--- src/rtl/message_storage.sv ---
// Fixed 16-character message ROM ("HELLO, WORLD!   ") with registered character output.
// Optional MSG_SCROLL_EN adds a scroll offset that rotates the message without changing addr.
module message_storage #(
    parameter int              ADDR_W     = 4,
    parameter int              DATA_W     = 8,
    parameter logic [DATA_W-1:0] BLANK_CHAR = 8'h20
) (
    input  logic              clk,
    input  logic              reset,
    input  logic [ADDR_W-1:0] addr,
    output logic [DATA_W-1:0] display
`ifdef MSG_SCROLL_EN
    ,
    input  logic              scroll_step,
    output logic [ADDR_W-1:0] scroll_offset
`endif
);

    logic [ADDR_W-1:0] eff_addr;
    logic [7:0]        rom_char;

`ifdef MSG_SCROLL_EN
    always_ff @(posedge clk or posedge reset) begin
        if (reset)
            scroll_offset <= '0;
        else if (scroll_step)
            scroll_offset <= scroll_offset + 1'b1;
    end

    // Natural 4-bit wrap gives the rotation; the offset used is the pre-increment value.
    assign eff_addr = addr + scroll_offset;
`else
    assign eff_addr = addr;
`endif

    always_comb begin
        rom_char = 8'h20;
        case (eff_addr)
            4'd0:    rom_char = 8'h48;
            4'd1:    rom_char = 8'h45;
            4'd2:    rom_char = 8'h4C;
            4'd3:    rom_char = 8'h4C;
            4'd4:    rom_char = 8'h4F;
            4'd5:    rom_char = 8'h2C;
            4'd6:    rom_char = 8'h20;
            4'd7:    rom_char = 8'h57;
            4'd8:    rom_char = 8'h4F;
            4'd9:    rom_char = 8'h52;
            4'd10:   rom_char = 8'h4C;
            4'd11:   rom_char = 8'h44;
            4'd12:   rom_char = 8'h21;
            default: rom_char = 8'h20;
        endcase
    end

    always_ff @(posedge clk or posedge reset) begin
        if (reset)
            display <= BLANK_CHAR;
        else
            display <= DATA_W'(rom_char);
    end

endmodule

--- config.mk ---
export PLATFORM = ihp-sg13g2
export DESIGN_NAME = message_storage
export DESIGN_NICKNAME = d
export VERILOG_FILES = /design/src/rtl/message_storage.sv
export SDC_FILE = /design/constraint.sdc
export NUM_CORES = 1
export LEC_CHECK = 0
export BUFFER_PORTS_ARGS = -buffer_cell sg13g2_buf_4
export CAP_MARGIN = 20
export CELL_PAD_IN_SITES_DETAIL_PLACEMENT = 1
export CELL_PAD_IN_SITES_GLOBAL_PLACEMENT = 1
export CORE_AREA = 18 18 81 84
export CTS_CLUSTER_SIZE = 7
export DETAILED_ROUTE_END_ITERATION = 8
export DIE_AREA = 0 0 99 102
export GPL_ROUTABILITY_DRIVEN = 0
export PLACE_DENSITY_LB_ADDON = 0.1
export SLEW_MARGIN = 20
export SYNTH_ARGS = -nofsm -noshare
export SYNTH_HDL_FRONTEND = slang
export SYNTH_SLANG_ARGS = --single-unit
--- constraint.sdc ---
create_clock -name clk -period 0.8 [get_ports clk]
set_input_delay 0.08 -clock clk [delete_from_list [all_inputs] [get_ports clk]]
set_output_delay 0.08 -clock clk [all_outputs]
set_load 0.005 [all_outputs]
Word level (Yosys, flattened, before mapping)
Memories as Yosys holds them, arrays and structs flattened. A register that Yosys moved wholly into a read port is not among the register bits.
Cells that the tools add are included.
{ "word_totals": {"ff_bits": 8, "romBits": 112, "in_bits": 6, "out_inout_bits": 8, "elab_cells": 2, "n_memories": 1} }
{ "memory_table": {"columns": ["memory", "words", "width", "read_ports", "rd_ports_with_merged_regs", "wr", "line", "rtl"], "rows": [
  ["(no name shown)", 16, 7, 1, 1, 0, "38", "case (eff_addr)"]
]} }

Longest topological paths before layout
{ "depth": {"word_depth": 0, "ltp_mapped": 3, "mapped_depth_nobuf": 3} }

Least setup slack after synthesis
Ideal clock, no wire load.
{ "synth_path": {"path_kind": "input to register", "from": "in addr[0]", "to": "reg display[1]", "setup_time_ns": 0.117, "arrival_time_ns": 0.336, "required_ns": 0.683, "setup_slack_ns": 0.347, "stages": 3, "path_buffers": 0, "cell_sequence": "xor2_1 > nor3_1 > a21o_1"} }
{ "synth_rtl": {"columns": ["item", "line", "rtl"], "rows": [
  ["start, declared", "10", "input logic [ADDR_W-1:0] addr,"],
  ["end, declared", "11", "output logic [DATA_W-1:0] display"]
]} }

Worst setup path after layout
{ "layout_path": {"from": "reg display[5]", "to": "out display[5]"} }
No word-level cell between the ends.

==> flow_metrics.py <==
metrics = {
    "synthesis": {
        "synth_top_area_frac": 0.578,
        "yosysWarnings": 2,
        "synth_area_per_cell_um2": 17.0,
        "netlist_instances": 35,
        "dominantRegCellSynth": "dfrbpq_1",
        "yosys-top-cells-count": "dfrbpq_1, inv_1, o21ai_1",
        "syn_nets": 41,
        "netlist_top_cells_area": "dfrbpq_1, o21ai_1, inv_1",
        "synth_most_common_cell": "dfrbpq_1",
        "ys_seq_area_frac": 0.578,
        "synth.largest_area_cell": "dfrbpq_1",
        "ys_types": 15,
        "ys_seq_elements": 7,
        "netlist_area_um2": 593,
    },
    "layout": {
        "largest_register_ffs": 7,
        "top_register": "display",
        "drive_above_1_share": 0.360,
        "finalNonFillerCells": 50,
        "top_regs": "display: 7 flops",
        "nets": 57,
        "area_growth_pct": 33.6,
        "diodes": 0,
    },
    "setup_path": {
        "critPathKind": "flip-flop to primary output",
        "critPathLaunchType": "flip-flop",
        "cp-end-kind": "primary output",
        "critPathArrivalTime_ps": 430,
        "critical_path.slowest_cell": "dfrbpq_1",
        "path_cells": "inv_1 > buf_4",
        "slowest_delay_ps": 170,
        "critPathMaxFanout": 1,
        "required_ps": 720,
    },
    "floorplanning": {
        "die_w_um": 99,
        "nWellTaps": 0,
        "rows": 17,
        "initial_utilization": 0.148,
        "dieArea_um2": 10100,
        "die-height_um": 102,
        "core_area_um2": 4010,
        "io_pins": 14,
    },
    "sta": {
        "timing.fmax_ghz": 1.96,
        "drv_fanout": 0,
        "tightest_slew_ps": 186,
        "rsz0062_at_grt": "no",
        "finalSetupTns_ps": 0,
        "period_minus_slack_ps": 511,
        "fin_crit_sh": 0.638,
        "setup_viol": 0,
        "relSlewSlack": 0.926,
        "final_hold_viol_count": 0,
        "slew_violations": 0,
        "fin_hold_ws_ps": 115,
    },
    "flow_run": {
        "maxCapViolCount": 0,
    },
    "clock_network": {
        "htreeDepth": 1,
        "cts_tree": "built",
        "root_buffer": "buf_2",
        "post_cts.repair.setup_buffers": 0,
        "clk_path_buf_depth": 2,
        "hold_buffers": 0,
        "post_cts_resized": 0,
        "cts_made_buffers": 3,
        "cts_sinks": 7,
        "clk_pin_slew_ps": 40,
    },
    "pwr": {
        "cellPowerDensity_nw_per_um2": 940,
        "power_mw": 0.745,
        "ir_drop_mv": 0.844,
        "p_leak_nw": 200,
    },
    "detailed_routing": {
        "vias_per_cell": 5.30,
        "wl_mm": 1.23,
        "wl_per_cell_um": 24.5,
        "drt.antenna.violating_nets": 0,
        "first_pass_iters": 2,
        "drc_errors": 0,
        "first_iter_violations": 9,
        "num_vias": 265,
    },
    "hold_path": {
        "hp-class": "input port to flip-flop",
    },
    "global_route": {
        "antenna_found_initial": 0,
        "grt_pass1_wl_mm": 1.98,
        "grt_max_degree": 9,
        "groute.usage.overall": 0.0191,
        "grt.overflow.total": 0,
        "first_global_vias": 303,
    },
    "status": {
        "status": "complete, no violations",
    },
    "placement": {
        "placed_cells": 46,
        "io_buffers": 12,
    },
}
## cells by family after synthesis
family	synth area share
AOI/OAI and AO/OA	0.174
xor gates and xnor gates	0.0245
buffers and inverters	0.0581
DFF	0.578
other	0.0122
and+or+nand+nor	0.153
## power breakdown
part / internal, mW / total, mW / switching, mW
clock network: 0.0776 / 0.152 / 0.0740
registers: 0.493 / 0.498 / 0.00497
logic: 0.0531 / 0.0951 / 0.0419
total: 0.624 / 0.745 / 0.121
## layer usage
layer | share of wire | up-vias | routed length (µm) | global-route usage
Metal3 | 0.53 | 0 | 652 | 0.0331
Metal5 | 0 | - | 0 | 0
Metal4 | 0 | 0 | 0 | 0
Metal2 | 0.47 | 117 | 574 | 0.0442
Metal1 | - | 148 | - | -
## placed cells by master (no fill, tap or decap), types with 2 or more instances in the layout
| master | netlist | layout |
|---|---|---|
| o21ai_1 | 4 | 4 |
| nor2_1 | 3 | 3 |
| inv_1 | 5 | 6 |
| dfrbpq_1 | 7 | 7 |
| a22oi_1 | 2 | 2 |
| nor2b_1 | 3 | 3 |
| buf_2 | 0 | 3 |
| buf_4 | 0 | 12 |
| a21oi_1 | 2 | 2 |
| nor3_1 | 2 | 2 |
## worst paths after layout
path                       startpoint  slack, ps  depth (start not counted)         end
min in group asynchronous       reset        280                          2  display[4]
max in group asynchronous       reset        500                          2  display[0]
min                           addr[2]        110                          2  display[3]
max                        display[5]        290                          2  display[5]
## through the flow
stage,utilization,worst slack [ps],area [µm²]
2_1_floorplan,-,347,593
3_3_place_gp,0.190,195,760
3_5_place_dp,0.190,204,760
4_1_cts,0.198,277,793
5_1_grt,0.198,246,793
6_report,0.198,289,793
## final cells by class
class,instances,area (µm²)
Fill cell,307,3220
Sequential cell,7,343
Multi-Input combinational cell,21,209
Timing Repair Buffer,12,174
Clock buffer,3,27.2
Inverter,5,27.2
Tie cell,1,7.26
Clock inverter,1,5.44
## worst max-delay path: cells and delay by family (launching register included)
family,cells,cell delay [ps]
buffers and inverters,2,110
DFF,1,170
Note: power is estimated with default switching activity, not from simulation.
